### src/rtl/cod_seq_ctrl.sv
// cod_seq_ctrl: symbol sequencer that drives the A/B/C select inputs of the
// 14-segment code encoder.
//
// The 3-bit code advances in one of three ways:
//   - auto ticks from a dwell prescaler while run is high
//   - a debounced push-button step
//   - a synchronous parallel load
// When more than one source is active in a cycle, load wins over the button
// step, and the button step wins over the auto tick.
//
// Ports:
//   clk       in   system clock, rising edge
//   rst_n     in   synchronous active-low reset
//   run       in   1 = auto-advance enabled
//   dir       in   0 = step up (+1), 1 = step down (-1)
//   step_btn  in   raw asynchronous push-button, active high
//   load      in   one-cycle strobe, loads load_val
//   load_val  in   [2:0] value to load; bit2->A, bit1->B, bit0->C
//   A,B,C     out  code bits 2..0, registered
//   wrap      out  one-cycle pulse when the code crosses the 7/0 boundary
//
// Build option COD_SEQ_PINGPONG_EN: auto ticks ignore dir and bounce
// 0..7..0 using an internal direction flag. Button steps still follow dir
// and use modulo-8 arithmetic.
//
// Debounce FSM states:
//   state        | meaning
//   DB_IDLE      | button released, waiting for a synchronised high
//   DB_DEBOUNCE  | high seen, counting consecutive high cycles
//   DB_HELD      | step issued, waiting for release (one step per press)
module cod_seq_ctrl #(
  parameter int unsigned DWELL_CYCLES = 8,
  parameter int unsigned DB_CYCLES    = 4
) (
  input  logic       clk,
  input  logic       rst_n,
  input  logic       run,
  input  logic       dir,
  input  logic       step_btn,
  input  logic       load,
  input  logic [2:0] load_val,
  output logic       A,
  output logic       B,
  output logic       C,
  output logic       wrap
);

  localparam int unsigned PW = (DWELL_CYCLES > 1) ? $clog2(DWELL_CYCLES) : 1;
  localparam int unsigned CW = (DB_CYCLES > 1) ? $clog2(DB_CYCLES) : 1;
  localparam logic [PW-1:0] PRESC_LAST = PW'(DWELL_CYCLES - 1);
  localparam logic [CW-1:0] DB_LAST    = CW'(DB_CYCLES - 1);

  typedef enum logic [1:0] {
    DB_IDLE     = 2'd0,
    DB_DEBOUNCE = 2'd1,
    DB_HELD     = 2'd2
  } db_state_e;

  logic [2:0]    code_q, code_d;
  logic          wrap_q, wrap_d;
  logic [PW-1:0] presc_q, presc_d;
  logic          s1_q, s2_q;
  db_state_e     db_state_q, db_state_d;
  logic [CW-1:0] db_cnt_q, db_cnt_d;
  logic          btn_step;
  logic          tick;
  logic [2:0]    code_up, code_dn;
`ifdef COD_SEQ_PINGPONG_EN
  logic          bounce_q, bounce_d;  // 0 = ticks go up, 1 = ticks go down
`endif

  assign code_up = code_q + 3'd1;
  assign code_dn = code_q - 3'd1;
  assign tick    = run && (presc_q == PRESC_LAST);

  // Debounce FSM; the step is issued combinationally on the final count
  // cycle so the code lands on the same edge the FSM enters DB_HELD.
  always_comb begin
    db_state_d = db_state_q;
    db_cnt_d   = db_cnt_q;
    btn_step   = 1'b0;
    case (db_state_q)
      DB_IDLE: begin
        if (s2_q) begin
          db_state_d = DB_DEBOUNCE;
          db_cnt_d   = '0;
        end
      end
      DB_DEBOUNCE: begin
        if (!s2_q) begin
          db_state_d = DB_IDLE;
        end else if (db_cnt_q == DB_LAST) begin
          btn_step   = 1'b1;
          db_state_d = DB_HELD;
        end else begin
          db_cnt_d = db_cnt_q + CW'(1);
        end
      end
      DB_HELD: begin
        if (!s2_q) db_state_d = DB_IDLE;
      end
      default: db_state_d = DB_IDLE;
    endcase
  end

  // Code update: load > button step > auto tick.
  always_comb begin
    code_d  = code_q;
    wrap_d  = 1'b0;
    presc_d = run ? (presc_q + PW'(1)) : '0;
`ifdef COD_SEQ_PINGPONG_EN
    bounce_d = bounce_q;
`endif
    if (tick) presc_d = '0;
    if (load) begin
      code_d  = load_val;
      presc_d = '0;
    end else if (btn_step) begin
      // A coincident tick is absorbed: the prescaler already restarts.
      if (dir) begin
        code_d = code_dn;
        wrap_d = (code_q == 3'd0);
      end else begin
        code_d = code_up;
        wrap_d = (code_q == 3'd7);
      end
    end else if (tick) begin
`ifdef COD_SEQ_PINGPONG_EN
      if (!bounce_q) begin
        code_d = code_up;
        if (code_up == 3'd7) begin
          bounce_d = 1'b1;
          wrap_d   = 1'b1;
        end
      end else begin
        code_d = code_dn;
        if (code_dn == 3'd0) begin
          bounce_d = 1'b0;
          wrap_d   = 1'b1;
        end
      end
`else
      if (dir) begin
        code_d = code_dn;
        wrap_d = (code_q == 3'd0);
      end else begin
        code_d = code_up;
        wrap_d = (code_q == 3'd7);
      end
`endif
    end
  end

  always_ff @(posedge clk) begin
    if (!rst_n) begin
      code_q     <= 3'd0;
      wrap_q     <= 1'b0;
      presc_q    <= '0;
      s1_q       <= 1'b0;
      s2_q       <= 1'b0;
      db_state_q <= DB_IDLE;
      db_cnt_q   <= '0;
`ifdef COD_SEQ_PINGPONG_EN
      bounce_q   <= 1'b0;
`endif
    end else begin
      code_q     <= code_d;
      wrap_q     <= wrap_d;
      presc_q    <= presc_d;
      s1_q       <= step_btn;
      s2_q       <= s1_q;
      db_state_q <= db_state_d;
      db_cnt_q   <= db_cnt_d;
`ifdef COD_SEQ_PINGPONG_EN
      bounce_q   <= bounce_d;
`endif
    end
  end

  assign A    = code_q[2];
  assign B    = code_q[1];
  assign C    = code_q[0];
  assign wrap = wrap_q;

endmodule

### config.mk
export PLATFORM = asap7
export DESIGN_NAME = cod_seq_ctrl
export DESIGN_NICKNAME = d
export VERILOG_FILES = /design/src/rtl/cod_seq_ctrl.sv
export SDC_FILE = /design/constraint.sdc
export NUM_CORES = 1
export LEC_CHECK = 0
export BUFFER_PORTS_ARGS = -buffer_cell BUFx2_ASAP7_75t_R
export CAP_MARGIN = 20
export CORE_MARGIN = 1
export CORE_UTILIZATION = 55
export CORNER = TC
export DETAILED_ROUTE_END_ITERATION = 10
export MAX_ROUTING_LAYER = M5
export PLACE_DENSITY = 0.79
export SYNTH_ARGS = -nofsm -noshare
export SYNTH_HDL_FRONTEND = slang
export SYNTH_SLANG_ARGS = --single-unit
### constraint.sdc
# times in ps, capacitances in fF
create_clock -name clk -period 410 [get_ports clk]
set_clock_uncertainty 5 [all_clocks]
set_input_delay 20.5 -clock clk [delete_from_list [all_inputs] [get_ports clk]]
set_output_delay 20.5 -clock clk [all_outputs]
set_load 1 [all_outputs]
==> results of run 1 <==
## timing repair
| action | CTS | global route |
|---|---|---|
| endpoints found under the hold margin | 4 | 1 |
| resized for setup | 0 | 0 |
| hold buffers | 2 | 1 |
## synthesized netlist by cell type
cell / n / area share [%]
OR3x1_ASAP7_75t_R: 4 / 3.9
OA21x2_ASAP7_75t_R: 2 / 2.3
OA33x2_ASAP7_75t_R: 1 / 1.6
INVx1_ASAP7_75t_R: 14 / 6.8
AO31x2_ASAP7_75t_R: 1 / 2.6
FAx1_ASAP7_75t_R: 1 / 2.3
OAI21x1_ASAP7_75t_R: 2 / 2.6
NAND2x1_ASAP7_75t_R: 1 / 0.97
OA211x2_ASAP7_75t_R: 4 / 5.2
AND2x2_ASAP7_75t_R: 3 / 2.9
AND4x2_ASAP7_75t_R: 1 / 1.3
XOR2x2_ASAP7_75t_R: 1 / 1.8
AND4x1_ASAP7_75t_R: 1 / 1.1
BUFx2_ASAP7_75t_R: 1 / 0.81
OR2x2_ASAP7_75t_R: 2 / 1.9
XNOR2x2_ASAP7_75t_R: 2 / 3.6
NOR3x1_ASAP7_75t_R: 1 / 1.8
AO21x1_ASAP7_75t_R: 1 / 0.97
NOR2x1_ASAP7_75t_R: 1 / 0.97
AO33x2_ASAP7_75t_R: 1 / 1.6
AND3x1_ASAP7_75t_R: 7 / 6.8
AOI21x1_ASAP7_75t_R: 1 / 1.3
XNOR2x1_ASAP7_75t_R: 1 / 1.9
OR4x1_ASAP7_75t_R: 1 / 1.1
DFFHQNx1_ASAP7_75t_R: 13 / 42
## state kept, by name (all words and copies together), names as in the netlist
signal      cells
db_cnt_q        2
wrap            1
presc_q         3
code_q          3
s2_q            1
s1_q            1
db_state_q      2
## through the flow
step / util (%) / cell area (µm²) / instances / total power, mW / worst slack, ps
floorplan: - / 9.03 / 68 / 0.0478 / 195
global placement: 70.5 / 10.6 / 107 / 0.0505 / 192
detailed placement: 70.5 / 10.6 / 107 / 0.0506 / 188
CTS: 73.4 / 11.1 / 113 / 0.0712 / 185
global route: 73.8 / 11.2 / 114 / 0.0729 / 180
finish: 73.8 / 11.2 / 114 / 0.0713 / 185
## cells by family (layout without fill, tap and decap cells)
logic type | after synthesis | in the layout | synth area share, %
flip-flops | 13 | 13 | 42.0
AO/OA/AOI/OAI | 13 | 13 | 18.1
buffers and inverters | 15 | 33 | 7.59
XOR/XNOR | 4 | 4 | 7.27
AND/OR/NAND/NOR | 22 | 22 | 22.8
adder cells (fa/ha/maj) | 1 | 1 | 2.26
## power groups by stage
stage | sequential (mW) | clock (mW) | combinational [mW]
2_1_floorplan | 0.0416 | 0 | 0.00629
3_3_place_gp | 0.0417 | 0 | 0.00884
3_5_place_dp | 0.0417 | 0 | 0.00887
4_1_cts | 0.0402 | 0.0218 | 0.00923
5_1_grt | 0.0403 | 0.0227 | 0.00990
6_report | 0.0402 | 0.0217 | 0.00937
## metal layers
layer  share of wire (%)  GRT usage [%]  vias to the layer above
M4                   8.0           2.39                       11
M2                    43           11.8                      319
M1                     -              -                      262
M6                     0              -                        0
M3                    45           9.87                       25
M7                     0              -                        -
M5                   2.2           2.09                        0
## worst max-delay path: cells and delay by family (launching register included)
kind,cells,cell delay (ps)
DFF,1,72
AOI/OAI and AO/OA,2,81
and+or+nand+nor,1,40
xor gates and xnor gates,1,24
## cell type report
cell class,instances,share of cell area [%]
Sequential cell,13,34.0
Clock buffer,4,2.61
Multi-Input combinational cell,40,40.8
Timing Repair Buffer,15,9.80
Inverter,14,5.49
Tap cell,28,7.32
## path summary, 6_finish.rpt
path / from / to / slack, ps / cells past startpoint
worst max-delay path: db_state_q[0] / code_q[0] / 185 / 4
worst min-delay path: rst_n / db_state_q[1] / 3 / 2
worst max register to register: db_state_q[0] / code_q[0] / 185 / 4
worst min register to register: s1_q / s2_q / 53 / 2
==> impl_summary.log, run 1 <==
INFO  metric cellLeakagePower = approximately 9 nW
INFO  metric clock_pin_slew_on_the_worst_setup_and_hold_paths = 23 ps
INFO  metric wire_length_of_the_first_global_routing_pass = 238 µm
INFO  metric post_cts.repair.setup_buffers = 0
INFO  metric chipHeight = about 6.1 µm
INFO  metric ys_seq_area_share = a little over two fifths
INFO  metric power.internal = about 0.054 mW
INFO  metric syn_to_final_growth = 23.6%
INFO  metric die-area = 36.6 µm²
INFO  metric std_cell_rows = 14
INFO  metric route.detailed.drc = 0
INFO  metric slowest_delay = approximately 72 ps
INFO  metric fmaxAchievable = 4.45 GHz
INFO  metric root_buffer = BUFx2_ASAP7_75t_R
INFO  metric drv.max_cap_violation_count = 0
INFO  metric multi_input_logic_area = 4.55 µm²
INFO  metric power_frac_comb = a little over an eighth
INFO  metric postSynthRegisterBits = 13
INFO  metric hpwlAfterDp = 107 µm
INFO  metric synth_cell_types = 25
INFO  metric h-tree-depth = 1
INFO  metric rsz0062_at_grt = false
INFO  metric grt_pass1_vias = 605
INFO  metric result_of_the_run = completed
INFO  metric criticalPathCategory = reg -> reg
INFO  metric gr-total-overflow = 0
INFO  metric gate_count_post_synth = 68
INFO  metric req_time_crit_path = 443 ps
INFO  metric clkPwrFrac = 30.4%
INFO  metric m2_length = 59 µm
INFO  metric endpoint_kind = flip-flop
INFO  metric route.final.wire_length = 137 µm
INFO  metric grt_util_all_layers = 6.93%
INFO  metric routed-via-count = between 600 and 700
INFO  metric worst_path_cell_trace = OR3x1 > OA33x2 > XNOR2x1 > OA211x2
INFO  metric p_seq_share = 56.4%
INFO  metric pin_slew_with_the_least_headroom_to_its_limit = approximately 53 ps
INFO  metric avgRoutedWirePerCell = 1.20 µm
INFO  metric p_switching = between 0.015 and 0.02 mW
INFO  metric finalSetupViolCount = 0
INFO  metric worst_path_max_delay_cell = DFFHQNx1_ASAP7_75t_R
INFO  metric tritoncts.num_buffers = 3
INFO  metric synth_nets = 78
INFO  metric final.setup.tns = 0 ps
INFO  metric hold_path.class = in -> reg
INFO  metric period_share = 54.8%
INFO  metric worst_hold_slack = 3.26 ps
INFO  metric timing.max_slew.rel_slack = 83.4%
INFO  metric start_util = 59.7%
INFO  metric layout-drive-gt1-share = between 40% and 50%
INFO  metric hold_viol_final = 0
INFO  metric tritoncts = done
INFO  metric route.detailed.vias_per_inst = 5.41
INFO  metric final-seq-area = 3.79 µm²
INFO  metric place.port_buffers = 12
INFO  metric synth_area = 9.03 µm²
INFO  metric vdd_ir_drop_max = ~1.8 mV
INFO  metric numClockSinks = 13
INFO  metric syn_area_per_cell = 0.133 µm²
INFO  metric switching_fraction_of_total_power = 24.5%
INFO  metric m3WireLength = 62 µm
INFO  metric clkLatencyLatePin = 41 ps
INFO  metric die-width = 6.05 µm
INFO  metric m4_wirelength = roughly 11 µm
INFO  metric power.density = 6390 mW/mm²
INFO  metric ctsLongestPathBuffers = 2
INFO  metric count_of_pins_on_the_block_boundary = 13
INFO  metric drt_pass1_iterations = 2
INFO  metric timing.critical_path.arrival = around 260 ps
INFO  metric yosysWarningCount = 1
INFO  metric drt.antenna.violating_nets = 0
INFO  metric timing.critical_path.fanout_max = 5
INFO  metric grt_max_degree = 11
INFO  metric final.min_clock_period = 225 ps
INFO  metric num_antenna_cells = 0
INFO  metric commonest_non_fill_non_tap_cells_in_the_layout = 19 x BUFx2_ASAP7_75t_R, 14 x INVx1_ASAP7_75t_R, 13 x DFFHQNx1_ASAP7_75t_R
INFO  metric final_nets = 97
INFO  metric detail_route.iter0.violations = 12
INFO  metric place_congestion = 0.512
INFO  metric core_area = 15.1 µm²
INFO  metric mostFrequentLayoutCell = BUFx2_ASAP7_75t_R
INFO  metric maxSlewViolCount = 0
INFO  metric n_fill_cell = a little over 80
INFO  metric setup.worst_path.start_class = flip-flop
No activity file was read; power rests on OpenSTA's default activity.
==> run 2: changes to the inputs <==
- CORE_UTILIZATION: 55 -> 48
- PLACE_DENSITY: 0.79 -> 0.73
- clock period: 410 -> 200 ps (I/O delays scaled with it)
==> run 2 against run 1 <==
  * The flow now finishes with violations (setup timing)
  * Die area increased by 9.7%
  * Wire length increased by 18%
  * Highest routed layer unchanged
  * Critical path depth unchanged
  * Fmax increased by 9.7%
  * Sequential power increased by 100%
  * Critical path type unchanged
==> impl_summary.log, run 2 (synthesized netlist as in run 1, its figures left out) <==
INFO  metric postLayoutSetupSlackWorst = -4.74 ps (-190 ps)
INFO  metric num_antenna_cells = 0 (unchanged)
INFO  metric routed-via-count = 706 (+14%)
INFO  metric place_congestion = 0.509 (-0.64%)
INFO  metric commonest_non_fill_non_tap_cells_in_the_layout = 26 x BUFx2_ASAP7_75t_R, 14 x INVx1_ASAP7_75t_R, 13 x DFFHQNx1_ASAP7_75t_R
INFO  metric drv.max_cap_violation_count = 0 (unchanged)
INFO  metric timing.max_slew.rel_slack = 83.9% (+0.53 points)
INFO  metric chipHeight = 6.34 µm (+4.7%)
INFO  metric route.final.wire_length = 161 µm (+18%)
INFO  metric layout-drive-gt1-share = 52.9% (+9.9 points)
INFO  metric timing.critical_path.fanout_max = 4 (-1)
INFO  metric endpoint_kind = flip-flop
INFO  metric mostFrequentLayoutCell = BUFx2_ASAP7_75t_R
INFO  metric route.detailed.vias_per_inst = 5.27 (-2.7%)
INFO  metric numClockSinks = 13 (unchanged)
INFO  metric clock_pin_slew_on_the_worst_setup_and_hold_paths = 23 ps (about the same)
INFO  metric top_layer_used = M5
INFO  metric vdd_ir_drop_max = 3.97 mV (+120%)
INFO  metric clkLatencyLatePin = 41 ps (about the same)
INFO  metric die-area = 40.1 µm² (+9.7%)
INFO  metric m2_length = 64 µm (+8.5%)
INFO  metric period_share = 102% (+48 points)
INFO  metric grt_pass1_vias = 654 (+8.1%)
INFO  metric wire_length_of_the_first_global_routing_pass = 270 µm (+13%)
INFO  metric h-tree-depth = 1 (unchanged)
INFO  metric detail_route.iter0.violations = 4 (-8)
INFO  metric hold_viol_final = 0 (unchanged)
INFO  metric result_of_the_run = finished, violations left
INFO  metric criticalPathCategory = reg -> reg
INFO  metric timing.critical_path.arrival = 237 ps (-20 ps)
INFO  metric place.port_buffers = 12 (unchanged)
INFO  metric core_area = 17.3 µm² (+14%)
INFO  metric gr-total-overflow = 0 (unchanged)
INFO  metric ctsLongestPathBuffers = 2 (unchanged)
INFO  metric syn_to_final_growth = 41.2%
INFO  metric n_fill_cell = 106 (+29%)
INFO  metric final.min_clock_period = 205 ps (-19.8 ps)
INFO  metric hold_path.class = in -> reg
INFO  metric reg_top3 = code_q: 3 flops, presc_q: 3 flops
INFO  metric root_buffer = BUFx2_ASAP7_75t_R
INFO  metric post-place-ws = -0.437 ps (-188 ps)
INFO  metric fmaxAchievable = 4.88 GHz (+9.7%)
INFO  metric finalSetupViolCount = 2 (+2)
INFO  metric cellLeakagePower = 11.7 nW (+29%)
INFO  metric setup.worst_path.start_class = flip-flop
INFO  metric overall_power_of_the_completed_layout = 0.152 mW (+110%)
INFO  metric tritoncts = done
INFO  metric drt_pass1_iterations = 2 (unchanged)
INFO  metric m4_wirelength = 15 µm (+36%)
INFO  metric start_util = 52.2% (-7.5 points)
INFO  metric hpwlAfterDp = 118 µm (+9.5%)
INFO  metric maxSlewViolCount = 0 (unchanged)
INFO  metric power.density = 11900 mW/mm² (+87%)
INFO  metric tritoncts.num_buffers = 3 (unchanged)
INFO  metric route.detailed.drc = 0 (unchanged)
INFO  metric final_nets = 115 (+19%)
INFO  metric die-width = 6.34 µm (+4.7%)
INFO  metric grt_util_all_layers = 6.95% (+0.020 points)
INFO  metric cts_resized = 0 (unchanged)
INFO  metric m3WireLength = 72 µm (+16%)
INFO  metric req_time_crit_path = 233 ps (-210 ps)
INFO  metric rsz0062_at_grt = true
INFO  metric grt_max_degree = 11 (unchanged)
INFO  metric count_of_pins_on_the_block_boundary = 13 (unchanged)
INFO  metric failing_checks = setup timing
INFO  metric std_cell_rows = 15 (+1)
INFO  metric drt.antenna.violating_nets = 0 (unchanged)
INFO  metric pin_slew_with_the_least_headroom_to_its_limit = 51.4 ps (-1.69 ps)
INFO  metric avgRoutedWirePerCell = 1.20 µm (about the same)
run 2: worst paths after layout:
check | startpoint | to | slack, ps | cells after the start
worst max-delay path | db_cnt_q[1] | code_q[0] | -5 | 4
worst min-delay path | rst_n | db_state_q[1] | 10 | 3
worst max register to register | db_cnt_q[1] | code_q[0] | -5 | 4
worst min register to register | s1_q | s2_q | 54 | 2
run 2: per-stage QoR:
| stage | hold slack, ps | instances | util [%] | instance area, µm² | setup TNS [ps] |
|---|---|---|---|---|---|
| 2_1_floorplan | 6.85 | 68 | - | 9.03 | -32.7 |
| 6_report | 9.61 | 134 | 73.8 | 12.7 | -5.67 |
| 4_1_cts | 0.156 | 130 | 71.8 | 12.4 | -5.35 |
| 3_5_place_dp | 28.0 | 117 | 66.3 | 11.5 | -0.437 |
| 5_1_grt | 8.18 | 134 | 73.8 | 12.7 | -17.5 |
| 3_3_place_gp | 27.8 | 117 | 66.3 | 11.5 | 0 |
run 2: area by class of cell:
cell class / count / area (µm²) / area share [%]
inverter: 14 / 0.612 / 4.81
tap: 30 / 0.875 / 6.86
multi-input combinational: 40 / 4.55 / 35.7
clock buffer: 4 / 0.292 / 2.29
sequential: 13 / 3.79 / 29.7
timing repair buffer: 33 / 2.62 / 20.6
run 2: timing repair:
| item | in CTS | in global routing |
|---|---|---|
| setup buffers | 0 | 3 |
| hold buffers | 9 | 1 |
| pin swaps | 0 | 3 |
| hold endpoints to repair | 10 | 2 |
| endpoints found under the setup margin | 2 | 3 |
run 2: worst max-delay path: stages, from the launching register on:
cell and delay [ps]:
DFFHQNx1_ASAP7_75t_R 56, OR3x1_ASAP7_75t_R 35, OA33x2_ASAP7_75t_R 49, XNOR2x1_ASAP7_75t_R 24, OA211x2_ASAP7_75t_R 32
run 2: per-layer routing:
| metal | GRT usage [%] | up-vias |
|---|---|---|
| M4 | 2.47 | 11 |
| M2 | 10.7 | 362 |
| M7 | - | - |
| M1 | - | 298 |
| M5 | 3.58 | 0 |
| M6 | - | 0 |
| M3 | 9.70 | 35 |
run 2: where the power goes:
group	internal [mW]	switching, mW
registers	0.0791	0.00217
clock network	0.0203	0.0244
logic	0.0153	0.0108
total	0.115	0.0374
==> run 3: changes to the inputs <==
==> constraint.sdc (replaced) <==
# times in ps, capacitances in fF
create_clock -name clk -period 200 [get_ports clk]
set_clock_uncertainty 5 [all_clocks]
set_input_delay 0 -clock clk [delete_from_list [all_inputs] [get_ports clk]]
set_output_delay 0 -clock clk [all_outputs]
set_load 1 [all_outputs]
==> run 3 against run 2 <==
  * The flow still finishes with violations (setup timing)
  * Setup slack better by 0.15 ps
  * Sequential power hardly changed
  * Global-route usage is 0.19 points higher
  * First-iteration DRC count stayed put
  * Power is 0.61% higher
  * Count of clock-buffer cells in the layout stayed put
  * Combinational power is 3% higher
==> impl_summary.log, run 3 (synthesized netlist as in run 1, its figures left out) <==
INFO  metric grt_pass1_vias = 674 (+3.1%)
INFO  metric start_util = 52.2% (unchanged)
INFO  metric slowest_delay = 56 ps (about the same)
INFO  metric die-area = 40.1 µm² (unchanged)
INFO  metric placed_cells = 117 (unchanged)
INFO  metric endpoint_kind = flip-flop
INFO  metric final_nets = 117 (+1.7%)
INFO  metric clkLatencyLatePin = 42 ps (about the same)
INFO  metric setup.worst_path.start_class = flip-flop
INFO  metric num_antenna_cells = 0 (unchanged)
INFO  metric place_congestion = 0.509 (unchanged)
INFO  metric failing_checks = setup timing
INFO  metric grt_max_degree = 11 (unchanged)
INFO  metric route.detailed.vias_per_inst = 5.21 (-1.1%)
INFO  metric postLayoutSetupSlackWorst = -4.60 ps (+0.148 ps)
INFO  metric avgRoutedWirePerCell = 1.19 µm (-0.86%)
INFO  metric hold_viol_final = 0 (unchanged)
INFO  metric hold_path.class = in -> reg
INFO  metric req_time_crit_path = 233 ps (about the same)
INFO  metric worst_path_max_delay_cell = DFFHQNx1_ASAP7_75t_R
INFO  metric core_area = 17.3 µm² (unchanged)
INFO  metric result_of_the_run = finished, violations left
INFO  metric post_layout_nonfiller_instances = 136 (+1.5%)
INFO  metric route.detailed.drc = 0 (unchanged)
INFO  metric count_of_pins_on_the_block_boundary = 13 (unchanged)
INFO  metric finalSetupViolCount = 2 (unchanged)
INFO  metric fmaxAchievable = 4.89 GHz (about the same)
INFO  metric criticalPathCategory = reg -> reg
INFO  metric maxSlewViolCount = 0 (unchanged)
INFO  metric routed-via-count = 709 (+0.42%)
INFO  metric grt_util_all_layers = 7.14% (+0.19 points)
INFO  metric std_cell_rows = 15 (unchanged)
INFO  metric drv.max_cap_violation_count = 0 (unchanged)
INFO  metric root_buffer = BUFx2_ASAP7_75t_R
INFO  metric die-width = 6.34 µm (unchanged)
INFO  metric tritoncts = done
INFO  metric layout-drive-gt1-share = 53.8% (+0.89 points)
INFO  metric timing.critical_path.fanout_max = 4 (unchanged)
INFO  metric n_fill_cell = 103 (-2.8%)
INFO  metric ctsLongestPathBuffers = 2 (unchanged)
INFO  metric tritoncts.num_buffers = 3 (unchanged)
INFO  metric detail_route.iter0.violations = 4 (unchanged)
INFO  metric cellLeakagePower = 11.8 nW (+1.2%)
INFO  metric timing.max_slew.rel_slack = 84.1% (+0.17 points)
INFO  metric reg_top3 = code_q: 3 flops, presc_q: 3 flops
INFO  metric numClockSinks = 13 (unchanged)
INFO  metric h-tree-depth = 1 (unchanged)
INFO  metric clock_pin_slew_on_the_worst_setup_and_hold_paths = 23 ps (about the same)
INFO  metric mostFrequentLayoutCell = BUFx2_ASAP7_75t_R
INFO  metric gr-total-overflow = 0 (unchanged)
INFO  metric hpwlAfterDp = 118 µm (unchanged)
INFO  metric final.setup.tns = -5.27 ps (+0.406 ps)
INFO  metric worst_path_cell_trace = OR3x1 > OA33x2 > XNOR2x1 > OA211x2
INFO  metric r2r_cells = 4 (unchanged)
INFO  metric place.port_buffers = 12 (unchanged)
INFO  metric timing.critical_path.arrival = 238 ps (about the same)
INFO  metric rsz0062_at_grt = true
INFO  metric chipHeight = 6.34 µm (unchanged)
INFO  metric syn_to_final_growth = 42.8%
INFO  metric vdd_ir_drop_max = 3.99 mV (+0.41%)
INFO  metric drt_pass1_iterations = 4 (+2)
INFO  metric drt.antenna.violating_nets = 0 (unchanged)
INFO  metric period_share = 102% (about the same)
INFO  metric wire_length_of_the_first_global_routing_pass = 278 µm (+3.0%)
INFO  metric pin_slew_with_the_least_headroom_to_its_limit = 50.9 ps (-0.533 ps)
INFO  metric route.final.wire_length = 162 µm (+0.62%)
INFO  metric commonest_non_fill_non_tap_cells_in_the_layout = 28 x BUFx2_ASAP7_75t_R, 14 x INVx1_ASAP7_75t_R, 13 x DFFHQNx1_ASAP7_75t_R
INFO  metric power.density = 11900 mW/mm² (-0.52%)
INFO  metric hold_path_depth = 3 (unchanged)
INFO  metric final.min_clock_period = 205 ps (-0.148 ps)
## run 3: cell types whose count changed in the layout (fill, tap and decap cells not counted), sizes merged
cell,previous run,this run
BUF,37,39
## run 3: per-layer routing
layer / track usage, % / up-vias / wire [µm]
M3: 10.6 / 39 / 76
M1: - / 302 / -
M6: - / 0 / 0
M7: - / - / 0
M2: 10.8 / 358 / 64
M5: 3.06 / 0 / 6
M4: 2.47 / 10 / 14
## run 3: path summary, 6_finish.rpt
kind | startpoint | endpoint | slack (ps)
setup / recovery | db_cnt_q[1] | code_q[0] | -5
hold / removal | rst_n | db_state_q[0] | 2
setup reg to reg | db_cnt_q[1] | code_q[0] | -5
hold reg to reg | s1_q | s2_q | 55
## run 3: metrics by stage
step	hold slack, ps	util (%)	worst slack, ps	power, mW	cell area (µm²)
after floorplan	-3.15	-	-14.7	0.0981	9.03
after global placement	17.8	66.3	2.87	0.107	11.5
after detailed placement	18.0	66.3	-0.437	0.107	11.5
after CTS	0.109	73.1	-4.32	0.153	12.6
after global routing	0.351	74.6	-9.87	0.157	12.9
final	1.98	74.6	-4.60	0.153	12.9
## run 3: layout make-up
| type | count | area, µm² | area share, % |
|---|---|---|---|
| Sequential cell | 13 | 3.79 | 29.4 |
| Timing Repair Buffer | 35 | 2.77 | 21.5 |
| Tap cell | 30 | 0.875 | 6.79 |
| Clock buffer | 4 | 0.292 | 2.26 |
| Multi-Input combinational cell | 40 | 4.55 | 35.3 |
| Inverter | 14 | 0.612 | 4.75 |
## run 3: report_power, final
group          leakage (nW)  internal (mW)  switching [mW]
clock network         0.273         0.0203          0.0246
registers              2.89         0.0791         0.00221
logic                  8.64         0.0158          0.0110
## run 3: timing repair
| item | in CTS | in global routing |
|---|---|---|
| setup endpoints to repair | 2 | 3 |
| setup buffers | 0 | 3 |
| pin swaps | 0 | 3 |
| resized for setup | 0 | 0 |
| hold buffers | 12 | 0 |
| endpoints found under the hold margin | 10 | 0 |
## run 3: worst max-delay path: cells and delay by family, from the launching register on
family,cells,cell delay [ps]
AO/OA/AOI/OAI,2,81
flip-flops,1,56
XOR/XNOR,1,24
AND/OR/NAND/NOR,1,35
